===== src/rtl/traffic_pkg.sv =====
// Shared types and lamp encodings for the two-way intersection controller.
package traffic_pkg;

  typedef enum logic [2:0] {
    NS_GREEN  = 3'd0,
    NS_YELLOW = 3'd1,
    ALL_RED_A = 3'd2,
    EW_GREEN  = 3'd3,
    EW_YELLOW = 3'd4,
    ALL_RED_B = 3'd5
  } state_t;

  localparam logic [2:0] LAMP_RED    = 3'b100;
  localparam logic [2:0] LAMP_YELLOW = 3'b010;
  localparam logic [2:0] LAMP_GREEN  = 3'b001;

  function automatic int max3(input int a, input int b, input int c);
    int m;
    m = (a > b) ? a : b;
    return (m > c) ? m : c;
  endfunction

endpackage


===== src/rtl/phase_timer.sv =====
// Phase counter: cleared on load, counts up otherwise, flags the last cycle of a phase.
module phase_timer #(
  parameter int WIDTH = 4
) (
  input  logic             clk,
  input  logic             rst,
  input  logic             load,
  input  logic [WIDTH-1:0] value,
  output logic             done
);

  localparam logic [WIDTH-1:0] ONE = WIDTH'(1);

  logic [WIDTH-1:0] count_reg;
  logic [WIDTH-1:0] last_count;

  assign last_count = value - ONE;
  assign done       = (count_reg == last_count);

  always_ff @(posedge clk) begin
    if (!rst) begin
      count_reg <= '0;
    end else if (load) begin
      count_reg <= '0;
    end else begin
      count_reg <= count_reg + ONE;
    end
  end

endmodule


===== src/rtl/traffic_light_controller.sv =====
// Fixed-time NS/EW intersection controller: Moore FSM stepped by phase_timer,
// lamps decoded combinationally from the registered state.
module traffic_light_controller
  import traffic_pkg::*;
#(
  parameter int GREEN_CYCLES   = 5,
  parameter int YELLOW_CYCLES  = 2,
  parameter int ALL_RED_CYCLES = 1
) (
  input  logic       clk,
  input  logic       rst,
  output logic [2:0] NS,
  output logic [2:0] EW
);

  localparam int MAX_CYCLES = max3(GREEN_CYCLES, YELLOW_CYCLES, ALL_RED_CYCLES);
  localparam int CW         = $clog2(MAX_CYCLES) + 1;

  state_t          state_reg;
  logic [CW-1:0]   duration;
  logic            legal;
  logic            done;
  logic            load;

  always_comb begin
    duration = CW'(ALL_RED_CYCLES);
    legal    = 1'b1;
    case (state_reg)
      NS_GREEN, EW_GREEN:   duration = CW'(GREEN_CYCLES);
      NS_YELLOW, EW_YELLOW: duration = CW'(YELLOW_CYCLES);
      ALL_RED_A, ALL_RED_B: duration = CW'(ALL_RED_CYCLES);
      default:              legal    = 1'b0;
    endcase
  end

  // An illegal encoding forces a state change so recovery never waits on the counter.
  assign load = done | ~legal;

  phase_timer #(
    .WIDTH (CW)
  ) u_phase_timer (
    .clk   (clk),
    .rst   (rst),
    .load  (load),
    .value (duration),
    .done  (done)
  );

  always_ff @(posedge clk) begin
    if (!rst) begin
      state_reg <= NS_GREEN;
    end else if (load) begin
      case (state_reg)
        NS_GREEN:  state_reg <= NS_YELLOW;
        NS_YELLOW: state_reg <= ALL_RED_A;
        ALL_RED_A: state_reg <= EW_GREEN;
        EW_GREEN:  state_reg <= EW_YELLOW;
        EW_YELLOW: state_reg <= ALL_RED_B;
        ALL_RED_B: state_reg <= NS_GREEN;
        default:   state_reg <= ALL_RED_B;
      endcase
    end
  end

  // Default is all-red so any unexpected encoding fails safe.
  always_comb begin
    NS = LAMP_RED;
    EW = LAMP_RED;
    case (state_reg)
      NS_GREEN:  NS = LAMP_GREEN;
      NS_YELLOW: NS = LAMP_YELLOW;
      EW_GREEN:  EW = LAMP_GREEN;
      EW_YELLOW: EW = LAMP_YELLOW;
      default: begin
        NS = LAMP_RED;
        EW = LAMP_RED;
      end
    endcase
  end

endmodule


===== config.mk =====
export PLATFORM = ihp-sg13g2
export DESIGN_NAME = traffic_light_controller
export DESIGN_NICKNAME = d
export VERILOG_FILES = /design/src/rtl/traffic_pkg.sv /design/src/rtl/phase_timer.sv /design/src/rtl/traffic_light_controller.sv
export SDC_FILE = /design/constraint.sdc
export NUM_CORES = 1
export LEC_CHECK = 0
export ABC_CLOCK_PERIOD_IN_PS = 1300
export BUFFER_PORTS_ARGS = -buffer_cell sg13g2_buf_1
export CAP_MARGIN = 5
export CORE_AREA = 25 25 88 91
export CTS_CLUSTER_DIAMETER = 60
export DETAILED_ROUTE_END_ITERATION = 10
export DIE_AREA = 0 0 113 116
export HOLD_SLACK_MARGIN = 0.02
export PLACE_DENSITY = 0.4
export REMOVE_ABC_BUFFERS = 1
export SETUP_SLACK_MARGIN = 0.05
export SYNTH_ARGS = -nofsm -noshare
export SYNTH_HDL_FRONTEND = slang
export SYNTH_HIERARCHICAL = 1
export SYNTH_SLANG_ARGS = --single-unit
export TNS_END_PERCENT = 5

===== constraint.sdc =====
create_clock -name clk -period 1.3 [get_ports clk]
set_input_delay 0.325 -clock clk [delete_from_list [all_inputs] [get_ports clk]]
set_output_delay 0.325 -clock clk [all_outputs]
set_load 0.005 [all_outputs]

===== ihp-sg13g2_excerpts/config.mk =====
# Some lines of ihp-sg13g2/config.mk
# A value set with ?= is a default, which the design's own settings replace.
export DONT_USE_CELLS += \
sg13g2_lgcp_1 \
sg13g2_sighold \
sg13g2_slgcp_1 \
sg13g2_dfrbp_2
export IO_PLACER_V ?= Metal2
export IO_PLACER_H ?= Metal3
export MIN_ROUTING_LAYER    ?= Metal2
export MAX_ROUTING_LAYER    ?= Metal5

===== ihp-sg13g2_excerpts/tech.lef =====
# Some lines of ihp-sg13g2/lef/sg13g2_tech.lef
LAYER Metal2
  TYPE ROUTING ;
  DIRECTION VERTICAL ;
  PITCH 0.48 ;
  WIDTH 0.20 ;
END Metal2
LAYER Metal3
  TYPE ROUTING ;
  DIRECTION HORIZONTAL ;
  PITCH 0.42 ;
  WIDTH 0.20 ;
END Metal3
LAYER Metal4
  TYPE ROUTING ;
  DIRECTION VERTICAL ;
  PITCH 0.48 ;
  WIDTH 0.20 ;
END Metal4
LAYER Metal5
  TYPE ROUTING ;
  DIRECTION HORIZONTAL ;
  PITCH 0.42 ;
  WIDTH 0.20 ;
END Metal5
# Some lines of ihp-sg13g2/lef/sg13g2_stdcell.lef
SITE CoreSite
  CLASS CORE ;
  SIZE 0.48 BY 3.78 ;
END CoreSite

===== ihp-sg13g2_excerpts/setRC.tcl =====
# Some lines of ihp-sg13g2/setRC.tcl
# Resistance in kohm and capacitance in pF, per um of wire. Final timing uses extracted values instead.
set_layer_rc -layer Metal2 -resistance 2.53519E-03 -capacitance 1.69121E-04
set_layer_rc -layer Metal3 -resistance 1.54329E-03 -capacitance 1.82832E-04
set_layer_rc -layer Metal4 -resistance 6.31424E-04 -capacitance 1.66454E-04
set_layer_rc -layer Metal5 -resistance 6.84051E-04 -capacitance 8.57431E-05
set_wire_rc -signal -resistance 2.07259E-03 -capacitance 1.73072E-04
set_wire_rc -clock -resistance 2.48603E-03 -capacitance 1.44812E-04

===== ihp-sg13g2_excerpts/cells.lib =====
/* An excerpt, not the whole library; the values are those that the flow read. Cells: for some kinds
   of gate, the type with the most total area after synthesis of the first run. It also covers part
   of the worst setup path after layout of the first run. Delay tables are given for some arcs of
   that path, cut to the rows and columns near its slews and loads. Of an arc's conditions, only
   those that set its delay on the path are kept. Everything else is left out. */
/* ihp-sg13g2/lib/sg13g2_stdcell_typ_1p20V_25C.lib */
library (sg13g2_stdcell_typ_1p20V_25C) {
  delay_model : table_lookup;
  capacitive_load_unit (1,pf);
  leakage_power_unit : "1pW";
  time_unit : "1ns";
  voltage_unit : "1V";
  nom_temperature : 25;
  nom_voltage : 1.2;
  operating_conditions (sg13g2_stdcell_typ_1p20V_25C) {
    process : 1;
    temperature : 25;
    voltage : 1.2;
  }
  lu_table_template (TIMING_DELAY_7x7ds1) {
    variable_1 : input_net_transition;
    variable_2 : total_output_net_capacitance;
  }
  cell (sg13g2_a22oi_1) {
    area : 10.8486;
    pin (Y) {
      direction : "output";
      function : "!((A1*A2)+(B1*B2))";
      max_capacitance : 0.3;
      timing () {
        related_pin : "A1";
        timing_sense : negative_unate;
        timing_type : combinational;
        when : "(A2 * B1)";
        cell_rise (TIMING_DELAY_7x7ds1) {
          index_1 ("0.0186, 0.0966");
          index_2 ("0.001, 0.0234, 0.039");
          values ( \
            "0.0540753, 0.18555, 0.275741", \
            "0.082028, 0.218856, 0.30942" \
          );
        }
      }
    }
    pin (A1) {
      direction : "input";
      capacitance : 0.00310361;
    }
    pin (A2) {
      direction : "input";
      capacitance : 0.00309569;
    }
    pin (B1) {
      direction : "input";
      capacitance : 0.00303787;
    }
    pin (B2) {
      direction : "input";
      capacitance : 0.00301539;
    }
  }
  cell (sg13g2_dfrbpq_1) {
    area : 48.9888;
    cell_leakage_power : 510.516;
    pin (Q) {
      direction : "output";
      function : "IQ";
      max_capacitance : 0.3;
    }
    pin (CLK) {
      direction : "input";
      capacitance : 0.00276968;
    }
    pin (D) {
      direction : "input";
      capacitance : 0.00141962;
    }
    pin (RESET_B) {
      direction : "input";
      capacitance : 0.00508666;
    }
    ff (IQ,IQN) {
      clear : "RESET_B'";
      clocked_on : "CLK";
      next_state : "D";
    }
  }
  cell (sg13g2_dfrbpq_2) {
    area : 50.8032;
    pin (Q) {
      direction : "output";
      function : "IQ";
      max_capacitance : 0.6;
      timing () {
        related_pin : "CLK";
        timing_sense : non_unate;
        timing_type : rising_edge;
        cell_fall (TIMING_DELAY_7x7ds1) {
          index_1 ("0.0186, 0.0966");
          index_2 ("0.001, 0.0468, 0.078");
          values ( \
            "0.166796, 0.229169, 0.264228", \
            "0.204373, 0.266674, 0.301771" \
          );
        }
      }
    }
    pin (CLK) {
      direction : "input";
      capacitance : 0.00277906;
    }
    pin (D) {
      direction : "input";
      capacitance : 0.00142328;
    }
    pin (RESET_B) {
      direction : "input";
      capacitance : 0.00513072;
    }
    ff (IQ,IQN) {
      clear : "RESET_B'";
      clocked_on : "CLK";
      next_state : "D";
    }
  }
  cell (sg13g2_mux2_1) {
    area : 18.144;
    pin (X) {
      direction : "output";
      function : "(!S*A0)+(S*A1)";
      max_capacitance : 0.3;
      timing () {
        related_pin : "S";
        timing_sense : negative_unate;
        timing_type : combinational;
        when : "(A0 * !A1)";
        cell_fall (TIMING_DELAY_7x7ds1) {
          index_1 ("0.0186, 0.0966, 0.174");
          index_2 ("0.001, 0.0234, 0.039");
          values ( \
            "0.138607, 0.204684, 0.240811", \
            "0.171992, 0.237997, 0.274246", \
            "0.193266, 0.259153, 0.295551" \
          );
        }
      }
    }
    pin (A0) {
      direction : "input";
      capacitance : 0.00278055;
    }
    pin (A1) {
      direction : "input";
      capacitance : 0.00288461;
    }
    pin (S) {
      direction : "input";
      capacitance : 0.00505031;
    }
  }
  cell (sg13g2_nand2b_2) {
    area : 14.5152;
    cell_leakage_power : 207.93;
    pin (Y) {
      direction : "output";
      function : "!(!A_N*B)";
      max_capacitance : 0.6;
    }
    pin (A_N) {
      direction : "input";
      capacitance : 0.00219968;
    }
    pin (B) {
      direction : "input";
      capacitance : 0.00561566;
    }
  }
  cell (sg13g2_nor2_1) {
    area : 7.2576;
    cell_leakage_power : 82.9235;
    pin (Y) {
      direction : "output";
      function : "!(A+B)";
      max_capacitance : 0.3;
    }
    pin (A) {
      direction : "input";
      capacitance : 0.00304068;
    }
    pin (B) {
      direction : "input";
      capacitance : 0.00291906;
    }
  }
  cell (sg13g2_xnor2_1) {
    area : 14.5152;
    cell_leakage_power : 194.767;
    pin (Y) {
      direction : "output";
      function : "!(A^B)";
      max_capacitance : 0.3;
    }
    pin (A) {
      direction : "input";
      capacitance : 0.00562179;
    }
    pin (B) {
      direction : "input";
      capacitance : 0.00508831;
    }
  }
  cell (sg13g2_xor2_1) {
    area : 14.5152;
    pin (X) {
      direction : "output";
      function : "(A^B)";
      max_capacitance : 0.3;
      timing () {
        related_pin : "B";
        timing_sense : positive_unate;
        timing_type : combinational;
        when : "!A";
        cell_fall (TIMING_DELAY_7x7ds1) {
          index_1 ("0.0186, 0.0966");
          index_2 ("0.001, 0.0234, 0.039");
          values ( \
            "0.0809645, 0.141876, 0.177067", \
            "0.112178, 0.174534, 0.210026" \
          );
        }
      }
    }
    pin (A) {
      direction : "input";
      capacitance : 0.00574527;
    }
    pin (B) {
      direction : "input";
      capacitance : 0.00513561;
    }
  }
}

The excerpt's cells in the synthesized netlist of the first run:

Instances and area
* dfrbpq_1: number 7, total area 342.9 um2
* nor2_1: number 10, total area 72.6 um2
* xnor2_1: number 4, total area 58.1 um2
* xor2_1: number 4, total area 58.1 um2
* nand2b_2: number 2, total area 29.0 um2
* a22oi_1: number 2, total area 21.7 um2
* mux2_1: number 1, total area 18.1 um2
* other types (19): number 28, total area 259.5 um2
* total: number 58, total area 860.0 um2

Slew, load and delay along the final worst setup path of the first run:

With extracted wires. A load is pins plus wire; the timer also models wire resistance, so a delay can differ from the table's value at that load.

* path type: register to register
* clock arrival at the launching flip-flop: 0.1468 ns

Arcs
* dfrbpq_2: timing arc CLK to Q, edge in and out rise to fall, wire delay to the input 0.0000 ns, slew at the input 0.0459 ns, load capacitance 0.0138 pF, cell delay 0.1974 ns
* xor2_1: timing arc B to X, edge in and out fall to fall, wire delay to the input 0.0001 ns, slew at the input 0.0342 ns, load capacitance 0.0061 pF, cell delay 0.1012 ns
* nor2_2: timing arc B to Y, edge in and out fall to rise, wire delay to the input 0.0001 ns, slew at the input 0.0576 ns, load capacitance 0.0106 pF, cell delay 0.0734 ns
* xor2_1: timing arc A to X, edge in and out rise to rise, wire delay to the input 0.0002 ns, slew at the input 0.0650 ns, load capacitance 0.0114 pF, cell delay 0.1555 ns
* mux2_1: timing arc S to X, edge in and out rise to fall, wire delay to the input 0.0002 ns, slew at the input 0.1191 ns, load capacitance 0.0067 pF, cell delay 0.1949 ns
* a22oi_1: timing arc A1 to Y, edge in and out fall to rise, wire delay to the input 0.0001 ns, slew at the input 0.0444 ns, load capacitance 0.0078 pF, cell delay 0.1036 ns
* nor2_2: timing arc B to Y, edge in and out rise to fall, wire delay to the input 0.0001 ns, slew at the input 0.1043 ns, load capacitance 0.0175 pF, cell delay 0.0763 ns
* a21o_1: timing arc B1 to X, edge in and out fall to fall, wire delay to the input 0.0002 ns, slew at the input 0.0522 ns, load capacitance 0.0034 pF, cell delay 0.1111 ns
* nand2b_2: timing arc A_N to Y, edge in and out fall to fall, wire delay to the input 0.0000 ns, slew at the input 0.0286 ns, load capacitance 0.0178 pF, cell delay 0.1272 ns
* nor2_1: timing arc B to Y, edge in and out fall to rise, wire delay to the input 0.0003 ns, slew at the input 0.0673 ns, load capacitance 0.0034 pF, cell delay 0.0645 ns

* arrival: 1.3530 ns
* data required time: 1.3251 ns
* setup slack: -0.0279 ns

==> results.txt, run 1 <==
The run gives 94.4% as the worst slew margin relative to its limit. Clock-pin slew was measured on the worst setup and hold paths at 0.05 ns. The total of flip-flops plus latches after synthesis was 7; the total number of tap cells was 0. For the number of antenna violations at the first check in global routing, the log shows 0. Summed over all cells, the static leakage comes to 180 nW. The later-pin clock latency in the skew report was 0.15 ns; the post-synthesis compound-gate area fraction was 6.74%. The final worst slack is -0.0279 ns, and the number of vias per cell is 4.47. The cell area that synthesis handed to floorplanning was 860 um^2. The routed wirelength normalized by instance count was 16.2 um; the die extent in y was 116 um. The number of clock buffers added by TritonCTS is 3. The slowest stage of the critical path is the dfrbpq_2 cell. The number of different library cells in the post-synthesis netlist is 26. Type of the worst min-delay path: flip-flop to flip-flop. After detailed routing, the number of remaining DRC violations is 0. The number of placed instances, taps included, is 83.

Clock tree synthesis found a total of 7 sinks. The synthesized design devotes to its leading area cell type 39.9% of total area. The required time at the worst-slack endpoint is 1.33 ns, and the initial core utilization is 21.4%. The tools report the beginning of the critical path as state_reg[0]$_SDFFE_PN0P_. The mux cell area share after synthesis came out at 2.11%. After layout, the worst path uses 102% of the clock period.

The run gives 4 as the number of iterations in the first detailed-routing pass. The tools report the capturing element of the worst setup path as u_phase_timer/count_reg[3]$_SDFF_PP0_. The tools report the total Metal3 wirelength after detailed routing as 431 um. Maximum count of clock buffers along a single path: 2. In this run the critical register-to-register path is captured at u_phase_timer/count_reg[3]$_SDFF_PP0_. Summed over all instances, the cell type with the most area after synthesis is dfrbpq_1.

The tools report the total power after layout as 0.486 mW. In the layout the commonest cells are buf_1, nor2_1, tiehi, dfrbpq_1. The flow ran to the end, but the final reports show violations. The final reports fail on negative setup slack. Yosys attributes the largest share of cell area to dfrbpq_1, nor2_1, xnor2_1. STA classifies the critical path endpoint as a flip-flop. Sequential elements use 39.9% of the synthesized area. The floorplan step set the die width to 113 um. The detailed router placed 398 vias in this run.

The slew at the pin closest to its max-slew limit was 0.141 ns. The synthesized-area fraction occupied by xor and xnor cells was 13.5%. The detailed placement HPWL was 1140 um; the peak ir drop on the vdd network was 1890 uV.

The remaining number of nets flagged by the antenna check after routing was 0; the global-route wire length before repair was 2220 um. The run gives 0.00144 ns as the clock skew after layout. The highest fanout seen on the critical path is 4, and the relative area change from synthesis to final layout is 30.6%. The repair_antennas step left the layout with diodes totalling 0.

The run gives 23 as the initial detailed-routing violation count. After global routing the overflow that remains totals 0. Worst reg2reg path startpoint: state_reg[0]$_SDFFE_PN0P_. Hold timing on the final database bottoms out at a slack of 0.343 ns. For the final max-slew violation count, the log shows 0.

The run gives 28.0% as the utilization after layout. Setup repair after global routing could not meet its margin everywhere. After Yosys synthesis, and, or, nand and nor cells account for 31.6% of the synthesized area. The final layout contains routed wiring with a total length of 1440 um. The stage delay of the slowest cell on the critical path is 0.20 ns. The number of levels in the clock H-tree was 1; the maximum number of pins on one net before global-route repair was 7. Global routing used 1.57% of the available tracks across all layers.

After layout, the minimum clock period comes to 1.33 ns. For the Metal2 wire length, the log shows 998 um. Global placer's final weighted congestion: 0.453.

The share of cells above drive strength 1 came out at 23.6%. Based on the critical path, the design can be clocked at up to 753 MHz. The signal on the critical path passes through xor2_1 -> nor2_2 -> xor2_1 -> mux2_1 -> a22oi_1 -> nor2_2 -> a21o_1 -> nand2b_2 -> nor2_1. Core area: 4010 um^2.

The die covers 13,100 um^2. The cell at the root of the clock tree is buf_2. The power density normalized to cell area was 433 nW/um^2; the number of cells on the worst reg-to-reg path was 9. Across all register-to-register paths, the minimum setup slack is -0.03 ns. The worst setup slack after placement was -0.138 ns; the number of input and output port buffers inserted was 7. TritonCTS built the clock tree. The number of global-route vias before repair is 397, and the number of max-fanout violations in the final report is 0.

The worst setup path is launched from a flip-flop. In this run the mean area of a mapped cell was 14.8 um^2. The number of flip-flops in the largest register is 4. After synthesis, the largest family of logic cells by area is simple AND/OR/NAND/NOR gates. 8 I/O pins were placed.

The gate count after technology mapping was 58. The library cell used most frequently in the layout, excluding fill and tap cells, is buf_1. At the worst endpoint, the arrival time is 1.35 ns.

The number of setup violations in the final report came out at 6. The tools report the final hold violation count as 0. During synthesis, Yosys emitted a total of 4 warnings. The number of non-filler instances in the completed layout was 89; the max-cap violation count was 0. The worst setup path is of the flip-flop to flip-flop kind. The initialized floorplan defines 17 standard-cell rows.

The net count of the finished layout is 92. The tools report the Metal4 wire length as 15 um.
==> cell families after synthesis <==
group / Yosys count
simple gates: 29
mux: 1
buf+inv: 5
other cells: 3
flops: 7
xor+xnor: 8
compound gates: 5
==> metal layers <==
layer   vias to the layer above  share of wire (%)  global-route usage [%]
Metal4                        0                1.0                       0
Metal3                        2                 30                    1.88
Metal2                      154                 69                    4.68
Metal1                      242                  -                       -
Metal5                        -                  0                       0
==> critical path: cells and delay by family (launching register included) <==
| family | cells | cell delay [ns] |
|---|---|---|
| AOI/OAI and AO/OA | 2 | 0.21 |
| xor gates and xnor gates | 2 | 0.26 |
| DFF | 1 | 0.20 |
| muxes | 1 | 0.19 |
| and+or+nand+nor | 4 | 0.34 |
==> worst min-delay path by stage <==
stage / depth (start not counted) / endpoint / startpoint
CTS: 1 / u_phase_timer/count_reg[0]$_SDFF_PP0_ / u_phase_timer/count_reg[0]$_SDFF_PP0_
detailed placement: 1 / u_phase_timer/count_reg[0]$_SDFF_PP0_ / u_phase_timer/count_reg[0]$_SDFF_PP0_
finish: 1 / u_phase_timer/count_reg[0]$_SDFF_PP0_ / u_phase_timer/count_reg[0]$_SDFF_PP0_
global placement: 1 / u_phase_timer/count_reg[0]$_SDFF_PP0_ / u_phase_timer/count_reg[0]$_SDFF_PP0_
floorplan: 1 / u_phase_timer/count_reg[0]$_SDFF_PP0_ / u_phase_timer/count_reg[0]$_SDFF_PP0_
global route: 3 / u_phase_timer/count_reg[1]$_SDFF_PP0_ / rst
==> per-stage QoR <==
step / TNS, ns / area [um^2]
2_1_floorplan: -0.0906 / 896
3_3_place_gp: -0.554 / 1040
3_5_place_dp: -0.695 / 1040
4_1_cts: -0.323 / 1090
5_1_grt: -0.783 / 1120
6_report: -0.0927 / 1120
==> final cells by class <==
type	count	area, um^2
Sequential cell	7	347
Multi-Input combinational cell	43	495
Fill cell	293	2890
Clock inverter	1	5.44
Clock buffer	3	27.2
Inverter	5	30.8
Tie cell	8	58.1
Timing Repair Buffer	22	160
==> power breakdown <==
| group | switching, mW | internal (mW) |
|---|---|---|
| Sequential | 0.0110 | 0.309 |
| Combinational | 0.0318 | 0.0384 |
| Clock | 0.0482 | 0.0478 |
| Total | 0.0910 | 0.395 |
==> synthesized netlist by cell type <==
cell      number
a21oi_1        1
or2_2          1
tielo          1
dfrbpq_1       7
nor2_1        10
nor2_2         2
xnor2_1        4
nor2b_1        2
nand2b_2       2
nand2_1        2
inv_1          3
a22oi_1        2
mux2_1         1
nor3_2         1
a21o_1         1
nor3_1         1
nor4_1         1
xor2_1         4
nor2b_2        1
nand2_2        1
inv_2          2
nand2b_1       2
or2_1          1
tiehi          2
a21oi_2        1
nand3_1        2
==> timing repair <==
| action | CTS | global route |
|---|---|---|
| hold endpoints to repair | 0 | 0 |
| pin swaps | 7 | 3 |
| setup endpoints to repair | 7 | 8 |
| hold buffers | 0 | 0 |
| gates resized for setup | 3 | 4 |
| setup buffers | 1 | 1 |
No activity file was read; power rests on OpenSTA's default activity.
==> inputs of run 2 (changes only) <==
--- a/config.mk
+++ b/config.mk
@@ -13,9 +13,10 @@
 export DETAILED_ROUTE_END_ITERATION = 10
 export DIE_AREA = 0 0 113 116
 export HOLD_SLACK_MARGIN = 0.02
-export PLACE_DENSITY = 0.4
+export PLACE_DENSITY_LB_ADDON = 0.12
 export REMOVE_ABC_BUFFERS = 1
 export SETUP_SLACK_MARGIN = 0.05
+export SLEW_MARGIN = 20
 export SYNTH_ARGS = -nofsm -noshare
 export SYNTH_HDL_FRONTEND = slang
 export SYNTH_HIERARCHICAL = 1
==> run 2 against run 1 <==
Compared with the run above:
- critical path type unchanged
- fmax barely moved
- clock power up 8%
- the run still ends with negative setup slack unresolved
- sequential cell count is the same
- setup slack hardly changed
==> results.txt, run 2 (synthesized netlist as in run 1, its figures left out) <==
The clock skew after layout was 0.00889 ns (+0.00745 ns). The stage delay of the slowest cell on the critical path was 0.20 ns (about the same). The final period utilization is 102% (about the same), and the instance count along the most critical hold path is 1 (unchanged).

The area of all placed cells without fillers came out at 1110 um^2 (-0.81%). The run finished, with violations left. In the layout the commonest cells are buf_1, nor2_1, tiehi, dfrbpq_1.

The number of cells on the worst reg-to-reg path is 9 (unchanged). The later-pin clock latency in the skew report was 0.16 ns (about the same). The worst register-to-register path ends at u_phase_timer/count_reg[1]$_SDFF_PP0_. The tools report the number of antenna violations at the first check in global routing as 0 (unchanged).

The power density normalized to cell area was 443 nW/um^2 (+2.3%); the relative area change from synthesis to final layout was 29.5%. The startpoint identified for the worst register-to-register timing path is state_reg[0]$_SDFFE_PN0P_. In this run the most used layer during global routing was Metal2. For hold timing, the worst endpoint is u_phase_timer/count_reg[0]$_SDFF_PP0_.

The kind of cell adding the most delay to the critical path was simple AND/OR/NAND/NOR gates. The number of primary I/O pins came out at 8 (unchanged). The tools report the data arrival time of the critical path as 1.36 ns (about the same). The total congestion overflow was 0 (unchanged).

For the maximum achievable frequency, the log shows 753 MHz (about the same). The number of input and output port buffers inserted is 7 (unchanged), and the max-cap violation count is 0 (unchanged). The number of setup violations in the final report is 4 (-2). The worst setup slack after placement is -0.0906 ns (+0.0477 ns).

TritonCTS built the clock tree. The highest fanout seen on the critical path was 4 (unchanged); the via total after detailed routing was 414 (+4.0%). The die outline width is 113 um (unchanged).

The initial core utilization was 21.4% (unchanged). The run gives 1 (unchanged) as the number of levels in the clock H-tree. The tools report the clock net sink count as 7 (unchanged). The worst setup slack for register-to-register paths is -0.03 ns (about the same), and the row count is 17 (unchanged). The run gives 1130 um (-1.2%) as the detailed placement HPWL.

The critical-path cell with the highest stage delay is dfrbpq_2. The setup path with the least slack is of type flip-flop to flip-flop. For the final hold violation count, the log shows 0 (unchanged).

The number of CTS-inserted buffers was 3 (unchanged). Setup repair after global routing could not meet its margin everywhere. The maximum count of clock buffers along a single path is 2 (unchanged), and the leakage power is 181 nW (+0.67%).

The total routing usage reported by global routing is 1.66% (+0.094 points), and the CTS clock-pin slew for the worst setup and hold paths is 0.06 ns (about the same). The routed wirelength normalized by instance count works out to 16.0 um (-1.2%). The worst hold path begins at u_phase_timer/count_reg[0]$_SDFF_PP0_. The number of max-fanout violations in the final report is 0 (unchanged).

The logs give 8 (+1) for the maximum number of pins on one net before global-route repair and 20 (-13%) for the initial detailed-routing violation count. The count of cell instances traversed by the critical path works out to 9 (unchanged). Number of iterations in the first detailed-routing pass: 2 (-2). The library cell used most frequently in the layout, excluding fill and tap cells, is buf_1. The final reports fail on negative setup slack. The critical path capture point type was a flip-flop. The tightest min-delay check is of the flip-flop to flip-flop type. The logs give 426 (+7.3%) for the number of global-route vias before repair and 88 (-1.1%) for the number of non-filler instances in the completed layout.

The core area came out at 4010 um^2 (unchanged). In this run the clock root is driven by a buf_2. The required time at the worst-slack endpoint was 1.33 ns (about the same).

The share of cells above drive strength 1 came out at 25.0% (+1.4 points). The tools report the remaining number of nets flagged by the antenna check after routing as 0 (unchanged). The slew at the pin closest to its max-slew limit is 0.124 ns (-0.0170 ns). The global placer's final weighted congestion was 0.453 (unchanged); the Metal4 track utilization from global routing was 0% (unchanged). The logs give 2330 um (+5.2%) for the global-route wire length before repair and 0 (unchanged) for the final max-slew violation count. The area enclosed by the die boundary was 13,100 um^2 (unchanged); the peak ir drop on the vdd network was 2010 uV (+6.6%).

The tools report the worst slew margin relative to its limit as 95.1% (+0.68 points). The logs give 0.350 ns (+0.00693 ns) for the worst hold margin and 2.18% (+0.31 points) for the Metal3 global-route usage. For the antenna diode count, the log shows 0 (unchanged). The buffers plus inverters on the worst setup path was 0 (unchanged); the die extent in y was 116 um (unchanged). The combined flip-flop and latch cell area came out at 347 um^2 (unchanged).

The worst setup path is launched from a flip-flop. The number of vias per cell is 4.70 (+5.2%), and the number of DRC violations after detailed routing is 0 (unchanged). The logs give 4.71% (+0.035 points) for the routing usage on Metal2 and 492 um^2 (-0.73%) for the area occupied by multi-input gates.

The logs give 81 (-2.4%) for the placed instance count and 1410 um (-2.3%) for the total wire length. Traced cell by cell, the critical path runs through xor2_1 -> nor2_2 -> xor2_1 -> mux2_1 -> a22oi_1 -> nor2_2 -> a21o_1 -> nand2b_2 -> nor2_1. The number of flip-flops in the largest register was 4 (unchanged); the fill cell total of the finished layout was 292 (-0.34%). The run gives 91 (-1.1%) as the net count of the finished layout.

The run gives 0 (unchanged) as the total number of tap cells. The clock period minus final worst setup slack was 1.33 ns (+0.000348 ns); the number of buffers added to fix hold violations after cts was 0 (unchanged). The post-detailed-placement cell area is 1030 um^2 (-1.2%), and the final worst slack is -0.0283 ns (-0.000348 ns).
[run 2: repair_timing]
item,CTS,global route
pin swaps,4,7
setup buffers,1,2
setup endpoints to repair,7,7
gates resized for setup,5,2
[run 2: layout make-up]
class,count,area share (%)
multi-input combinational,43,44.1
sequential,7,31.1
timing repair buffer,21,13.8
tie,8,5.21
inverter,5,2.77
clock buffer,3,2.44
clock inverter,1,0.489
[run 2: worst max-delay path by stage]
stage | from | endpoint | slack (ns)
floorplan | state_reg[1]$_SDFFE_PN0P_ | u_phase_timer/count_reg[1]$_SDFF_PP0_ | -0.02
global placement | state_reg[0]$_SDFFE_PN0P_ | u_phase_timer/count_reg[0]$_SDFF_PP0_ | -0.07
detailed placement | state_reg[0]$_SDFFE_PN0P_ | u_phase_timer/count_reg[0]$_SDFF_PP0_ | -0.09
CTS | state_reg[0]$_SDFFE_PN0P_ | u_phase_timer/count_reg[1]$_SDFF_PP0_ | -0.05
global route | state_reg[0]$_SDFFE_PN0P_ | u_phase_timer/count_reg[2]$_SDFF_PP0_ | -0.13
finish | state_reg[0]$_SDFFE_PN0P_ | u_phase_timer/count_reg[1]$_SDFF_PP0_ | -0.03
[run 2: power breakdown]
group / switching, mW / internal (mW)
combinational: 0.0305 / 0.0384
clock: 0.0562 / 0.0480
sequential: 0.0119 / 0.308
total: 0.0985 / 0.395
[run 2: metrics by stage]
step | power (mW) | utilization [%] | setup TNS, ns
finish | 0.493 | 27.8 | -0.0941
floorplan | 0.369 | - | -0.0906
global route | 0.511 | 27.8 | -0.761
global placement | 0.385 | 25.7 | -0.337
detailed placement | 0.384 | 25.7 | -0.551
CTS | 0.490 | 27.2 | -0.202
[run 2: routing by layer]
| layer | wire (um) | part of all wire [%] | vias up |
|---|---|---|---|
| Metal1 | - | - | 238 |
| Metal2 | 893 | 63 | 170 |
| Metal3 | 499 | 35 | 6 |
| Metal4 | 18 | 1.3 | 0 |
| Metal5 | 0 | 0 | - |
==> inputs of run 3 (changes only) <==
--- a/config.mk
+++ b/config.mk
@@ -5,6 +5,7 @@
 export SDC_FILE = /design/constraint.sdc
 export NUM_CORES = 1
 export LEC_CHECK = 0
+export ABC_AREA = 1
 export ABC_CLOCK_PERIOD_IN_PS = 1300
 export BUFFER_PORTS_ARGS = -buffer_cell sg13g2_buf_1
 export CAP_MARGIN = 5
==> run 3 against run 2 <==
Compared with the run above:
- the run now ends clean
- combinational power is 98% higher
- clock-buffer cell count stayed put
- non-clock buffer count is 1 higher
- critical path type unchanged
- largest cell class unchanged
==> results.txt, run 3 <==
The run finished with clean final reports. The logs give 0 (unchanged) for the number of antenna violations at the first check in global routing and 452 (+6.1%) for the number of global-route vias before repair. The later-pin clock latency in the skew report was 0.15 ns (about the same); the worst slew margin relative to its limit was 95.9% (+0.85 points). After synthesis, the cell types taking the most area are dfrbpq_1, xnor2_1, nand2_1. The final max-slew violation count was 0 (unchanged). The routed wirelength normalized by instance count is 15.7 um (-1.9%), and the stage delay of the slowest cell on the critical path is 0.22 ns (+0.02 ns). The initial detailed-routing violation count came out at 11 (-45%). The run gives 178 nW (-1.6%) as the leakage power. The die outline width is 113 um (unchanged). Post-synthesis area per instance: 13.7 um^2 (-7.5%). The total of flip-flops plus latches after synthesis came out at 7 (unchanged). The number of vias per cell came out at 4.64 (-1.3%).

The worst register-to-register path ends at u_phase_timer/count_reg[2]$_SDFF_PP0_. The number of setup violations in the final report was 0 (-4); the number of buffers added to fix hold violations after cts was 0 (unchanged). The placed instance count came out at 86 (+6.2%).

The most numerous cell in the Yosys netlist was nand2_1. The highest fanout seen on the critical path was 4 (unchanged); the total routing usage reported by global routing was 1.72% (+0.063 points). The worst hold path terminates at u_phase_timer/count_reg[0]$_SDFF_PP0_.

The tightest min-delay check is of the flip-flop to flip-flop type. In this run the critical register-to-register path is launched from state_reg[1]$_SDFFE_PN0P_. The detailed placement HPWL is 1180 um (+4.9%), and the global placer's final weighted congestion is 0.489 (+7.8%).

STA classifies the critical path endpoint as a flip-flop. Traced cell by cell, the critical path runs through buf_1 -> nand2_2 -> nor2_2 -> or2_1 -> xnor2_1 -> xnor2_1 -> nor2_2 -> nand2b_1 -> nand2b_2 -> nor3_2. The number of DRC violations after detailed routing was 0 (unchanged); the gate count after technology mapping was 64 (+10%).

The remaining number of nets flagged by the antenna check after routing was 0 (unchanged); the maximum achievable frequency was 787 MHz (+4.5%). The maximum number of pins on one net before global-route repair is 6 (-2). The tools report the kind of launch point of the worst setup path as a flip-flop. The logs give 2 (unchanged) for the number of iterations in the first detailed-routing pass and 4 (unchanged) for the synthesis warning total. The share of the synthesized area in the top cell type is 39.0% (-0.83 points). TritonCTS built the clock tree. Largest area contributor in the netlist: dfrbpq_1. The instance count along the most critical hold path is 1 (unchanged). Slew at the pin closest to its max-slew limit: 0.103 ns (-0.0212 ns). The peak ir drop on the vdd network is 1850 uV (-8.3%), and the final period utilization is 97.8% (-4.4 points). The number of flip-flops in the largest register came out at 4 (unchanged).

The share of cells above drive strength 1 is 28.4% (+3.4 points), and the core area is 4010 um^2 (unchanged). The CTS clock-pin slew for the worst setup and hold paths was 0.05 ns (about the same). The worst setup slack for register-to-register paths was 0.03 ns (+0.06 ns); the area enclosed by the die boundary was 13,100 um^2 (unchanged). The clock period minus final worst setup slack is 1.27 ns (-0.0571 ns).

The root buffer cell chosen for the clock tree is buf_2. Count of cell instances traversed by the critical path: 10 (+1). Critical-path cell with the highest stage delay: dfrbpq_2.

The number of cells on the worst reg-to-reg path was 10 (+1). The power density normalized to cell area works out to 491 nW/um^2 (+11%). For the total wire length, the log shows 1500 um (+6.0%). The clock skew after layout was 0.000851 ns (-0.00803 ns). The fill cell total of the finished layout came out at 295 (+1.0%).

The number of non-filler instances in the completed layout is 95 (+8.0%), and the buffers plus inverters on the worst setup path is 1 (+1). Number of input and output port buffers inserted: 7 (unchanged). Global-route wire length before repair: 2480 um (+6.5%). The type of the worst setup path was flip-flop to flip-flop. Setup repair after global routing could not meet its margin everywhere. The tools report the startpoint of the worst hold path as u_phase_timer/count_reg[0]$_SDFF_PP0_. The initial core utilization is 21.9% (+0.45 points). The run gives 0 (unchanged) as the antenna diode count. The tools report the row count as 17 (unchanged). The tools report the post-synthesis sequential area ratio as 39.0% (-0.83 points). The area of the mapped netlist came out at 878 um^2 (+2.1%). The commonest cells after synthesis are nand2_1, nor2_1, dfrbpq_1. Dominant register cell in the synthesized netlist: dfrbpq_1.

For the sum of negative setup slack, the log shows 0 ns (+0.0941 ns). The run gives 1.30 ns (-0.06 ns) as the data arrival time of the critical path. The logs give 0 (unchanged) for the number of max-fanout violations in the final report and 1 (unchanged) for the number of levels in the clock H-tree. For the clock net sink count, the log shows 7 (unchanged). The via total after detailed routing is 441 (+6.5%), and the max-cap violation count is 0 (unchanged). The maximum count of clock buffers along a single path came out at 2 (unchanged).

The number of different library cells in the post-synthesis netlist is 21 (-19%), and the relative area change from synthesis to final layout is 31.8%. The die extent in y was 116 um (unchanged). The library cell used most frequently in the layout, excluding fill and tap cells, is buf_1. The final hold violation count was 0 (unchanged). The kind of cell adding the most delay to the critical path was simple AND/OR/NAND/NOR gates. The total congestion overflow was 0 (unchanged); the number of CTS-inserted buffers was 3 (unchanged). The required time at the worst-slack endpoint was 1.33 ns (about the same). The logs give 0 (unchanged) for the total number of tap cells and 98 (+7.7%) for the net count of the finished layout.

In the layout the commonest cells are buf_1, nand2_1, nor2_1, tiehi. The run gives 8 (unchanged) as the number of primary I/O pins.
==> run 3: cell count changes after synthesis, moves of 2 or more <==
cell      change
nand2_1       +8
nor2_2        +3
nor3_1        +3
xor2_1        -3
a21oi_1       +2
a22oi_1       -2
nand2b_2      -2
nand3_1       -2
nor2_1        -2
xnor2_1       +2
==> run 3: how the worst max path moves through the flow <==
stage	start	to	slack, ns
finish	state_reg[1]$_SDFFE_PN0P_	u_phase_timer/count_reg[2]$_SDFF_PP0_	0.03
global route	state_reg[2]$_SDFFE_PN0P_	u_phase_timer/count_reg[1]$_SDFF_PP0_	-0.10
CTS	state_reg[2]$_SDFFE_PN0P_	u_phase_timer/count_reg[1]$_SDFF_PP0_	-0.03
detailed placement	state_reg[1]$_SDFFE_PN0P_	state_reg[1]$_SDFFE_PN0P_	-0.08
global placement	state_reg[1]$_SDFFE_PN0P_	u_phase_timer/count_reg[2]$_SDFF_PP0_	-0.08
floorplan	state_reg[2]$_SDFFE_PN0P_	u_phase_timer/count_reg[2]$_SDFF_PP0_	0.03
==> run 3: cell families (layout without fill, tap and decap cells) <==
group	after synthesis	count (layout)	synth area share (%)
flops	7	7	39.0
compound gates	3	3	3.10
buf+inv	7	33	6.61
simple gates	37	37	37.2
xor+xnor	7	7	11.6
other cells	3	8	2.48
==> run 3: report_power, final <==
group	total (mW)	switching [mW]	internal [mW]
Combinational	0.136	0.0684	0.0680
Clock	0.0996	0.0515	0.0479
Sequential	0.332	0.0141	0.318
==> run 3: layout make-up <==
class	instances	area, um^2	area share, %
clock buffer	3	27.2	2.35
clock inverter	1	5.44	0.470
inverter	7	59.9	5.17
multi-input combinational	47	497	42.9
sequential	7	348	30.1
tie	8	58.1	5.02
timing repair buffer	22	161	13.9
==> run 3: routing by layer <==
metal / vias up / GRT usage, % / routed length (um)
Metal3: 0 / 2.38 / 594
Metal1: 254 / - / -
Metal2: 187 / 4.75 / 901
Metal4: 0 / 0 / 0
Metal5: - / 0 / 0
==> run 3: stage by stage <==
step	hold slack (ns)	area (um^2)	power, mW	setup slack (ns)	utilization [%]
floorplan	0.268	914	0.423	0.0297	-
global placement	0.301	1040	0.454	-0.0755	25.9
detailed placement	0.302	1040	0.454	-0.0761	25.9
CTS	0.317	1140	0.567	-0.0279	28.4
global route	0.341	1160	0.603	-0.104	28.9
finish	0.315	1160	0.568	0.0288	28.9
==> run 3: repair_timing <==
action / 4_1_cts / 5_1_grt
setup buffers: 5 / 0
endpoints found under the hold margin: 0 / 0
endpoints found under the setup margin: 7 / 7
pin swaps: 7 / 1
resized for setup: 7 / 5
